### src/rtl/tile_plotter.sv
// Rasterises one Othello cell (empty, cursor box, white or black disk) into
// per-pixel VGA framebuffer writes, one pixel per clock in raster order.
module tile_plotter #(
    parameter int unsigned TILE     = 12,
    parameter int unsigned SCREEN_W = 160,
    parameter int unsigned SCREEN_H = 120,
    parameter int unsigned DISK_R2  = 100
) (
    input  logic       clk,
    input  logic       resetn,
    input  logic       start,
    input  logic [7:0] x_plot,
    input  logic [6:0] y_plot,
    input  logic [1:0] select,
    output logic [7:0] vga_x,
    output logic [6:0] vga_y,
    output logic [2:0] vga_colour,
    output logic       vga_plot,
    output logic       busy,
    output logic       done
);

    typedef enum logic [1:0] {IDLE, DRAW, FLUSH, DONE} state_t;

    localparam logic [3:0]        LAST   = 4'(TILE - 1);
    localparam logic signed [5:0] CTR    = 6'(TILE - 1);
    localparam logic [8:0]        SW     = 9'(SCREEN_W);
    localparam logic [7:0]        SH     = 8'(SCREEN_H);
    localparam logic signed [11:0] R2    = 12'(DISK_R2);
    localparam logic [2:0]        GREEN  = 3'b010;
    localparam logic [2:0]        YELLOW = 3'b110;
    localparam logic [2:0]        WHITE  = 3'b111;
    localparam logic [2:0]        BLACK  = 3'b000;

    state_t state, state_next;

    logic [7:0] base_x;
    logic [6:0] base_y;
    logic [1:0] sel;
    logic [3:0] dx, dy;

    logic [8:0]         sum_x;
    logic [7:0]         sum_y;
    logic signed [5:0]  ox, oy;
    logic signed [11:0] oxw, oyw, r2;
    logic               in_disk, border, on_screen, pix_on, pix_plot, scan_last;
    logic [2:0]         pix_colour;

    always_ff @(posedge clk or negedge resetn) begin
        if (!resetn) state <= IDLE;
        else         state <= state_next;
    end

    always_comb begin
        state_next = state;
        unique case (state)
            IDLE:  if (start) state_next = DRAW;
            DRAW:  if (scan_last) state_next = FLUSH;
            FLUSH: state_next = DONE;
            DONE:  state_next = IDLE;
        endcase
    end

    // Pixel for the current (dx,dy); offsets are doubled so the disk centre
    // falls on a half-pixel without fractional arithmetic.
    always_comb begin
        sum_x      = {1'b0, base_x} + {5'b0, dx};
        sum_y      = {1'b0, base_y} + {4'b0, dy};
        ox         = $signed({1'b0, dx, 1'b0}) - CTR;
        oy         = $signed({1'b0, dy, 1'b0}) - CTR;
        oxw        = $signed({{6{ox[5]}}, ox});
        oyw        = $signed({{6{oy[5]}}, oy});
        r2         = oxw * oxw + oyw * oyw;
        in_disk    = (r2 <= R2);
        border     = (dx == 4'd0) || (dx == LAST) || (dy == 4'd0) || (dy == LAST);
        on_screen  = (sum_x < SW) && (sum_y < SH);
        scan_last  = (dx == LAST) && (dy == LAST);
        busy       = (state != IDLE);
        pix_colour = GREEN;
        pix_on     = 1'b1;
        unique case (sel)
            2'd0: ;
            2'd1: begin
                pix_colour = YELLOW;
                pix_on     = border;
            end
            2'd2: if (in_disk) pix_colour = WHITE;
            2'd3: if (in_disk) pix_colour = BLACK;
        endcase
        pix_plot = pix_on && on_screen;
    end

    always_ff @(posedge clk or negedge resetn) begin
        if (!resetn) begin
            base_x     <= '0;
            base_y     <= '0;
            sel        <= '0;
            dx         <= '0;
            dy         <= '0;
            vga_x      <= '0;
            vga_y      <= '0;
            vga_colour <= '0;
            vga_plot   <= 1'b0;
            done       <= 1'b0;
        end else begin
            unique case (state)
                IDLE: if (start) begin
                    base_x <= x_plot;
                    base_y <= y_plot;
                    sel    <= select;
                    dx     <= '0;
                    dy     <= '0;
                end
                DRAW: begin
                    vga_x      <= sum_x[7:0];
                    vga_y      <= sum_y[6:0];
                    vga_colour <= pix_colour;
                    vga_plot   <= pix_plot;
                    if (dx == LAST) begin
                        dx <= '0;
                        dy <= dy + 4'd1;
                    end else begin
                        dx <= dx + 4'd1;
                    end
                end
                FLUSH: begin
                    vga_plot <= 1'b0;
                    done     <= 1'b1;
                end
                DONE: done <= 1'b0;
            endcase
        end
    end

endmodule

### config.mk
export PLATFORM = asap7
export DESIGN_NAME = tile_plotter
export DESIGN_NICKNAME = d
export VERILOG_FILES = /design/src/rtl/tile_plotter.sv
export SDC_FILE = /design/constraint.sdc
export NUM_CORES = 1
export LEC_CHECK = 0
export BUFFER_PORTS_ARGS = -buffer_cell BUFx4_ASAP7_75t_R
export CAP_MARGIN = 30
export CORE_ASPECT_RATIO = 0.7
export CORE_MARGIN = 2
export CORE_UTILIZATION = 45
export CORNER = BC
export CTS_CLUSTER_SIZE = 25
export DETAILED_ROUTE_END_ITERATION = 10
export PLACE_DENSITY = 0.8
export SYNTH_ARGS = -nofsm -noshare
export SYNTH_HDL_FRONTEND = slang
export SYNTH_SLANG_ARGS = --single-unit
### constraint.sdc
# times in ps, capacitances in fF
create_clock -name clk -period 515 [get_ports clk]
set_clock_uncertainty 20 [all_clocks]
set_input_delay 103 -clock clk [delete_from_list [all_inputs] [get_ports clk]]
set_output_delay 103 -clock clk [all_outputs]
set_load 1 [all_outputs]
==> results of run 1 <==
kinds of logic after synthesis:
kind of cell	Yosys count	share of synthesized area (%)
AO/OA/AOI/OAI	112	21.45
XOR/XNOR	26	7.389
adder cells (fa/ha/maj)	32	10.76
buffers and inverters	90	8.831
flip-flops	47	31.46
other	1	0.07724
AND/OR/NAND/NOR	123	20.03
registers in the layout, summed over array words and instances, names as in the netlist:
name        count
base_x          8
base_y          7
done            1
dx              4
dy              4
sel             2
state           2
vga_colour      3
vga_plot        1
vga_x           8
vga_y           7
final timing paths:
check,to,slack [ps],depth (start not counted)
max in group asynchronous,dy[2],396,1
setup reg to reg,vga_colour[1],17,18
hold / removal,done,19,1
min in group asynchronous,vga_x[7],48,1
setup / recovery,vga_colour[1],17,18
hold reg to reg,done,19,1
stage by stage:
step                cells  util [%]
finish                601     54.58
detailed placement    575     52.45
global route          601     54.58
CTS                   584     53.27
floorplan             477         -
global placement      574     52.26
cell usage in the layout (no fill, tap or decap), types with 15 or more instances in the layout:
cell type and n:
BUFx3 27, TIEHIx1 47, XNOR2x2 15, AND2x2 16
BUFx4 45, INVx1 58, FAx1 26, OA21x2 26
NOR2x1 39, AO21x1 44, NAND2x1 19, DFFASRHQNx1 47
layer usage:
metal	share of wire, %	track usage (%)	up-vias
M1	-	-	1508
M2	38	15.51	2284
M3	44	9.742	286
M4	16	3.106	31
M5	2.2	1.012	2
M6	0	0	0
M7	0	0	-
cell type report:
class	instances	area, µm²
Tap cell	68	1.983
Multi-Input combinational cell	293	33.77
Inverter	65	2.960
Tie cell	47	2.056
Timing Repair Buffer	73	7.334
Sequential cell	47	17.82
Clock buffer	6	0.7436
Clock inverter	2	0.1750
Fill cell	601	55.61
what timing repair did:
| item | 4_1_cts | 5_1_grt |
|---|---|---|
| gates cloned | 0 | 1 |
| endpoints found under the setup margin | 1 | 3 |
| hold buffers | 0 | 0 |
| setup buffers | 1 | 16 |
| pin swaps | 1 | 6 |
| endpoints found under the hold margin | 0 | 0 |
| gates resized for setup | 0 | 6 |
==> results.md, run 1 <==
- Outcome: finished, final reports clean
- Inserted Clock Buffers: 5
- GR Overflow Total: 0
- Post-detail-place hpwl: 924.2 µm
- Dpl ws: around 2.8 ps
- Most frequent cell after synthesis: INVx1
- Synth area leaders: DFFASRHQNx1 31%, FAx1 9.4%, AO21x1 6.8%
- GRT Overall Usage: roughly 6.0%
- Most frequent CP cell: FAx1
- Drt via density: ~7
- Post-synthesis instance area: 56.63 µm²
- Setup TNS: 0 ps
- Core area: 122.4 µm²
- Slew Limit Fails: 0
- Worst setup EP type: flip-flop
- Synth cell count leaders: 59 x INVx1, 47 x DFFASRHQNx1, 44 x AO21x1
- Number of buffers added on ports: 40
- Top Ports: between 40 and 50
- Flop and latch count out of synthesis: 47
- Critical path origin: dx[2]
- Async set-or-reset flop fraction in the synthesized netlist: 100.0%
- Crit path largest cell delay: between 40 and 50 ps
- Final worst path period share: 96.76%
- Worst Path Required: between 500 and 600 ps
- Share of post-route cells with drive strength above 1: between 30% and 40%
- Critical path buffers and inverters: 5
- Layout area overhead: 18.02%
- Setup crit start kind: flip-flop
- DR WL M4: around 190 µm
- Final setup viols: 0
- Placed Area: ~64 µm²
- Crit Reg-Reg Startpoint: dx[2]
- Pre-antenna DRT Iters: 4
- M2 WL: ~450 µm
- DIE HEIGHT: between 10 and 15 µm
- Clock net sink count: 47
- Post-route DRC: 0
- First-pass GRT wire length: between 1500 and 2000 µm
- Routability Congestion: roughly 0.61
- Post-synthesis cell type count: 41
- Initial DRC count: roughly 170
- Diodes inserted: 0
- FP Rows: 34
- Yosys top cell area share: about a third
- Worst EP arrival: between 500 and 600 ps
- Synth area leader: DFFASRHQNx1
- Vias in the first global route: about 3,600
- Worst Path Max Fanout: 5
- Synth Area per Inst: around 0.13 µm²
- Total Wirelength: around 1200 µm
- Hold Vio Cnt, Final: 0
- Nets: a little under 600
- Per-cell routed wire length: 1.957 µm
- Clock network latency to the later pin of the worst-skew pair: ~45 ps
- Worst-Margin Slew: 122.3 ps
- Worst slew margin: between 60% and 70%
- Die X: 17.41 µm
- Fmax: roughly 2000 MHz
- Crit-path cells: BUFx3 -> INVx2 -> AND2x2 -> OA21x2 -> AOI21x1 -> FAx1 -> INVx1 -> FAx1 -> FAx1 -> INVx1 -> FAx1 -> BUFx3 -> XNOR2x2 -> XNOR2x2 -> AO211x2 -> OR4x1 -> AO31x2 -> AO21x2
- Max clock buf depth: 2
- Kind of critical path: flip-flop to flip-flop
- Max cap viols: 0
- Hold Crit Class: flip-flop to flip-flop
- Htree depth: 2
- Antenna Nets Post-Route: 0
- CTS tree: built
- M3 WL: 512 µm
- DIE AREA: between 200 and 250 µm²
- Initial core utilization: around 46%
- HP Start: done
- Detailed-route via count: 4,111
- Maximum number of pins on one net before global-route repair: 48
- Synth Instances: 431
- Clk root buf: BUFx4
- CTS clk-pin slew, worst paths: around 22 ps
- Main synth FF type: DFFASRHQNx1
- Crit path max-delay family: adder cells
- Hold Worst Slack: 19.39 ps
- Final Worst Setup Slack: roughly 17 ps
- Final min period: roughly 500 ps
- Slowest cell on the critical path: DFFASRHQNx1
- Sequential area share after synthesis: a little under a third
- Synthesis Warnings: 1
- Design area: approximately 67 µm²
Power of run 1 is not shown: default switching activity piles up to over one toggle a cycle in this logic, so the estimate is an artifact.
==> run 2: changes to the inputs <==
==> constraint.sdc (replaced) <==
# times in ps, capacitances in fF
create_clock -name clk -period 515 [get_ports clk]
set_clock_uncertainty 20 [all_clocks]
set_input_delay 25.75 -clock clk [delete_from_list [all_inputs] [get_ports clk]]
set_output_delay 25.75 -clock clk [all_outputs]
set_load 1 [all_outputs]
==> results.md, run 2 (same netlist as run 1, synthesis figures left out) <==
- Reg2reg path depth: 18 (unchanged)
- Maximum number of pins on one net before global-route repair: 48 (unchanged)
- Footprint of the multi-input gates: 33.77 µm² (unchanged)
- Setup TNS: 0 ps (unchanged)
- CTS clk-pin slew, worst paths: 22 ps (about the same)
- Worst Path Max Fanout: 5 (unchanged)
- Post-route DRC: 0 (unchanged)
- Post-detail-place hpwl: 924.2 µm (unchanged)
- Routability Congestion: 0.6121 (unchanged)
- Clock net sink count: 47 (unchanged)
- Antenna Nets Post-Route: 0 (unchanged)
- DIE HEIGHT: 13.39 µm (unchanged)
- DIE AREA: 233.0 µm² (unchanged)
- Diodes inserted: 0 (unchanged)
- Number of buffers added on ports: 40 (unchanged)
- Hold path depth: 4 (+3)
- Core area: 122.4 µm² (unchanged)
- Worst Path Required: 527 ps (about the same)
- Hold Worst Slack: 0.7283 ps (-18.66 ps)
- Fmax: 2007 MHz (about the same)
- Commonest non-fill, non-tap cell in the layout: INVx1
- Per-cell routed wire length: 1.903 µm (-2.7%)
- Setup crit start kind: flip-flop
- Worst-Margin Slew: 159.7 ps (+37.40 ps)
- Unrepaired setup endpoints after global routing: false
- Hold Crit Class: input pin to flip-flop
- Initial core utilization: 46.25% (unchanged)
- Worst slew margin: 50.08% (-12 points)
- Max clock buf depth: 2 (unchanged)
- Total Wirelength: 1220 µm (+3.7%)
- Outcome: finished, final reports clean
- GRT Overall Usage: 6.164% (+0.21 points)
- Final worst path period share: 96.74% (about the same)
- Clock network latency to the later pin of the worst-skew pair: 44 ps (about the same)
- Clk root buf: BUFx4
- Max cap viols: 0 (unchanged)
- Detailed-route via count: 4,308 (+4.8%)
- Die X: 17.41 µm (unchanged)
- Final setup viols: 0 (unchanged)
- Final min period: 498.2 ps (-0.1037 ps)
- Placed Area: 64.22 µm² (unchanged)
- GR Overflow Total: 0 (unchanged)
- Sequential cell area: 17.82 µm² (unchanged)
- Nets: 618 (+6.9%)
- Drt via density: 6.721 (-1.7%)
- Commonest cells after routing, fill and taps aside: 58 x INVx1, 47 x DFFASRHQNx1, 47 x TIEHIx1
- Worst EP arrival: 510 ps (about the same)
- Slew Limit Fails: 0 (unchanged)
- Kind of critical path: flip-flop to flip-flop
- Fin util: 56.97% (+2.4 points)
- Inserted Clock Buffers: 5 (unchanged)
- Initial DRC count: 151 (-9.6%)
- Final-layout fill cell count: 580 (-3.5%)
- Top flop regs: base_x (8), vga_x (8)
- FP Rows: 34 (unchanged)
- Design area: 69.75 µm² (+4.4%)
- Pre-antenna DRT Iters: 4 (unchanged)
- CTS tree: built
- Layout area overhead: 23.17%
- Vias in the first global route: 3,758 (+5.4%)
- Htree depth: 2 (unchanged)
- First-pass GRT wire length: 1910 µm (+3.7%)
- Top Ports: 41 (unchanged)
- Worst setup EP type: flip-flop
- Hold Vio Cnt, Final: 0 (unchanged)
- Share of post-route cells with drive strength above 1: 38.92% (+4.6 points)
run 2: what timing repair did:
item	4_1_cts	5_1_grt
cloned	0	1
gates resized for setup	0	6
setup endpoints to repair	1	3
hold buffers	38	2
setup buffers	1	16
hold endpoints to repair	66	2
pin swaps	1	6
run 2: cell type report:
cell class | count | area share [%]
clock buffer | 6 | 1.066
clock inverter | 2 | 0.2508
multi-input combinational | 293 | 48.41
sequential | 47 | 25.54
inverter | 65 | 4.243
tap | 68 | 2.843
tie | 47 | 2.947
timing repair buffer | 113 | 14.69
run 2: worst paths after layout:
kind / slack (ps) / endpoint / start
max: 17 / vga_colour[0] / dx[2]
min: 0.7 / base_x[4] / x_plot[4]
max reg2reg: 17 / vga_colour[0] / dx[2]
min reg2reg: 20 / done / done
max in group asynchronous: 423 / dy[3] / resetn
min in group asynchronous: 13 / vga_x[5] / resetn
run 2: critical path, cell delays in order (launching register included):
cell and delay, ps:
DFFASRHQNx1 48, BUFx3 20, INVx2 12, AND2x2 23
OA21x2 18, AOI21x1 10, FAx1 39, INVx1 15
FAx1 44, FAx1 33, INVx1 14, FAx1 49
BUFx3 19, XNOR2x2 23, NOR3x1 11, OR4x1 31
OR4x1 29, AO31x2 17, AOI21x1 8
run 2: per-layer routing:
layer  up-vias  GRT usage (%)  wire length, µm
M1        1588              -                -
M2        2395          15.60              464
M3         294          10.61              546
M4          31          3.022              183
M5           0          1.047               26
M6           0              0                0
M7           -              0                0
run 2: through the flow:
stage               cells  setup slack [ps]
CTS                   622             9.222
floorplan             477             3.490
global route          641           0.01699
global placement      574             18.46
detailed placement    575             2.811
finish                641             16.77
Power of run 2 is left out for the same reason.
==> run 3: changes to the inputs <==
Settings changed: ABC_AREA set to 1.
==> results.md, run 3 <==
- Commonest cells after routing, fill and taps aside: 80 x INVx1, 71 x NOR2x1, 47 x DFFASRHQNx1, 47 x TIEHIx1, 45 x BUFx4
- Clock network latency to the later pin of the worst-skew pair: 44 ps (about the same)
- Antenna Nets Post-Route: 0 (unchanged)
- Reg2reg path depth: 19 (+1)
- GR Overflow Total: 0 (unchanged)
- Per-cell routed wire length: 1.751 µm (-8.0%)
- Final min period: 494.8 ps (-3.452 ps)
- Most frequent CP cell: FAx1
- CTS clk-pin slew, worst paths: 20 ps (-2 ps)
- Worst Path Required: 526 ps (about the same)
- Footprint of the multi-input gates: 29.71 µm² (-12%)
- Top flop regs: base_x (8), vga_x (8)
- Setup slack, reg-to-reg: 20 ps (+3 ps)
- Vias in the first global route: 3,518 (-6.4%)
- Crit path max-delay family: adder cells
- Worst Hold End: base_y[4]
- Flop and latch count out of synthesis: 47 (unchanged)
- Unrepaired setup endpoints after global routing: false
- Worst Path Max Fanout: 6 (+1)
- Async set-or-reset flop fraction in the synthesized netlist: 100.0% (unchanged)
- DIE HEIGHT: 13.05 µm (-2.5%)
- Yosys top cell area share: 33.83% (+2.4 points)
- Post-synthesis cell type count: 33 (-20%)
- Synthesis Warnings: 1 (unchanged)
- Die X: 16.93 µm (-2.7%)
- Top Ports: 41 (unchanged)
- Number of buffers added on ports: 40 (unchanged)
- Most frequent cell after synthesis: INVx1
- Slew Limit Fails: 0 (unchanged)
- Clock net sink count: 47 (unchanged)
- Fmax: 2021 MHz (+0.70%)
- Maximum number of pins on one net before global-route repair: 48 (unchanged)
- Routability Congestion: 0.5814 (-5.0%)
- CTS tree: built
- Max clock buf depth: 2 (unchanged)
- Outcome: finished, final reports clean
- Max cap viols: 0 (unchanged)
- Main synth FF type: DFFASRHQNx1
- Sequential area share after synthesis: 33.83% (+2.4 points)
- Post-synthesis instance area: 52.66 µm² (-7.0%)
- Worst EP arrival: 506 ps (-4 ps)
- Setup crit start kind: flip-flop
- Worst setup EP type: flip-flop
- Worst slew margin: 46.64% (-3.4 points)
- Commonest non-fill, non-tap cell in the layout: INVx1
- Hold Crit Class: input pin to flip-flop
- Final setup viols: 0 (unchanged)
- Fin util: 58.59% (+1.6 points)
- Synth area leader: DFFASRHQNx1
- DIE AREA: 220.9 µm² (-5.2%)
- Layout area overhead: 23.53%
- Total Wirelength: 1082 µm (-11%)
- Initial DRC count: 148 (-2.0%)
- Pre-antenna DRT Iters: 4 (unchanged)
- Non-filler instance count after layout: 618 (-3.6%)
- Clk root buf: BUFx4
- Hold path depth: 4 (unchanged)
- Core area: 111.0 µm² (-9.3%)
- Final-layout fill cell count: 523 (-9.8%)
- Synth Area per Inst: 0.1266 µm² (-3.7%)
- Kind of critical path: flip-flop to flip-flop
- Synth Instances: 416 (-3.5%)
- Inserted Clock Buffers: 5 (unchanged)
- Post-detail-place hpwl: 869.4 µm (-5.9%)
- Diodes inserted: 0 (unchanged)
- Share of post-route cells with drive strength above 1: 30.32% (-8.6 points)
- Worst-Margin Slew: 170.8 ps (+11.03 ps)
- Slowest cell on the critical path: DFFASRHQNx1
- R2R Path End: vga_colour[1]
- Nets: 599 (-3.1%)
- FP Rows: 32 (-5.9%)
- HP Start: y_plot[4]
- Synth area leaders: DFFASRHQNx1 34%, NOR2x1 12%, FAx1 10%
- Crit Reg-Reg Startpoint: dx[1]
- Synth cell count leaders: 80 x INVx1, 71 x NOR2x1, 47 x DFFASRHQNx1
- Sequential cell area: 17.82 µm² (unchanged)
- Post-route DRC: 0 (unchanged)
- Initial core utilization: 47.43% (+1.2 points)
- Drt via density: 6.307 (-6.1%)
- Critical path buffers and inverters: 5 (unchanged)
- Crit-path cells: OAI21x1 -> INVx4 -> AO21x2 -> AO21x1 -> FAx1 -> INVx1 -> FAx1 -> INVx1 -> FAx1 -> INVx1 -> FAx1 -> FAx1 -> INVx1 -> OR4x1 -> NAND2x1 -> OR3x1 -> AOI21x1 -> NAND2x1 -> OA21x2
- First-pass GRT wire length: 1744 µm (-8.7%)
- Hold Vio Cnt, Final: 0 (unchanged)
- Detailed-route via count: 3,898 (-9.5%)
- Final worst path period share: 96.07% (-0.67 points)
- Dpl cells: 567 (-1.4%)
- Setup TNS: 0 ps (unchanged)
- Htree depth: 2 (unchanged)
- Crit path largest cell delay: 58 ps (+9 ps)
- GRT Overall Usage: 6.014% (-0.15 points)
## run 3: cell count changes after synthesis, sizes merged, moves of 6 or more
cell   delta
NOR2     +30
INV      +20
OA21     -12
BUF      -11
XNOR2    -10
OR4       -8
OR3       -7
XOR2      +7
MAJ       -6
## run 3: how the worst max path moves through the flow
stage / from / endpoint / slack [ps] / cells past startpoint
global placement: dx[1] / vga_colour[1] / 23 / 19
global route: dx[1] / vga_colour[2] / 4 / 19
floorplan: dx[1] / vga_colour[1] / 34 / 20
detailed placement: dx[1] / vga_colour[1] / 19 / 19
CTS: dx[1] / vga_colour[1] / 14 / 19
finish: dx[1] / vga_colour[1] / 20 / 19
## run 3: final cells by class
cell class                 count  area share (%)
multi-input combinational    269           45.67
inverter                      85           5.917
sequential                    47           27.39
tap                           64           2.869
clock buffer                   8           1.434
tie                           47           3.160
timing repair buffer          98           13.56
## run 3: timing repair
action	4_1_cts	5_1_grt
resized for setup	0	0
endpoints found under the hold margin	65	0
hold buffers	37	0
setup buffers	0	6
endpoints found under the setup margin	0	3
## run 3: cells by family after synthesis
kind of cell / synth area share (%)
adders and majority gates: 10.08
and+or+nand+nor: 21.48
AOI/OAI and AO/OA: 17.80
buffers and inverters: 9.662
DFF: 33.83
xor gates and xnor gates: 7.060
other: 0.08306
## run 3: layer usage
layer | vias up | wire length [µm] | GRT usage [%]
M7 | - | 0 | 0
M6 | 0 | 0 | 0
M5 | 0 | 37 | 1.146
M4 | 34 | 151 | 2.067
M3 | 280 | 489 | 10.79
M2 | 2132 | 403 | 15.38
M1 | 1452 | - | -
## run 3: stage by stage
stage	hold WS, ps	setup WS [ps]	area [µm²]
floorplan	-11.15	33.77	54.68
global placement	19.68	22.81	60.52
detailed placement	20.05	18.58	60.90
CTS	1.554	14.12	64.53
global route	0.9773	4.479	65.06
finish	1.277	20.22	65.06
## run 3: tightest hold or removal path, stage by stage
cell,delay [ps]
BUFx2,10
BUFx4,17
BUFx2,12
AO21x1,14
Power of run 3 is left out for the same reason.
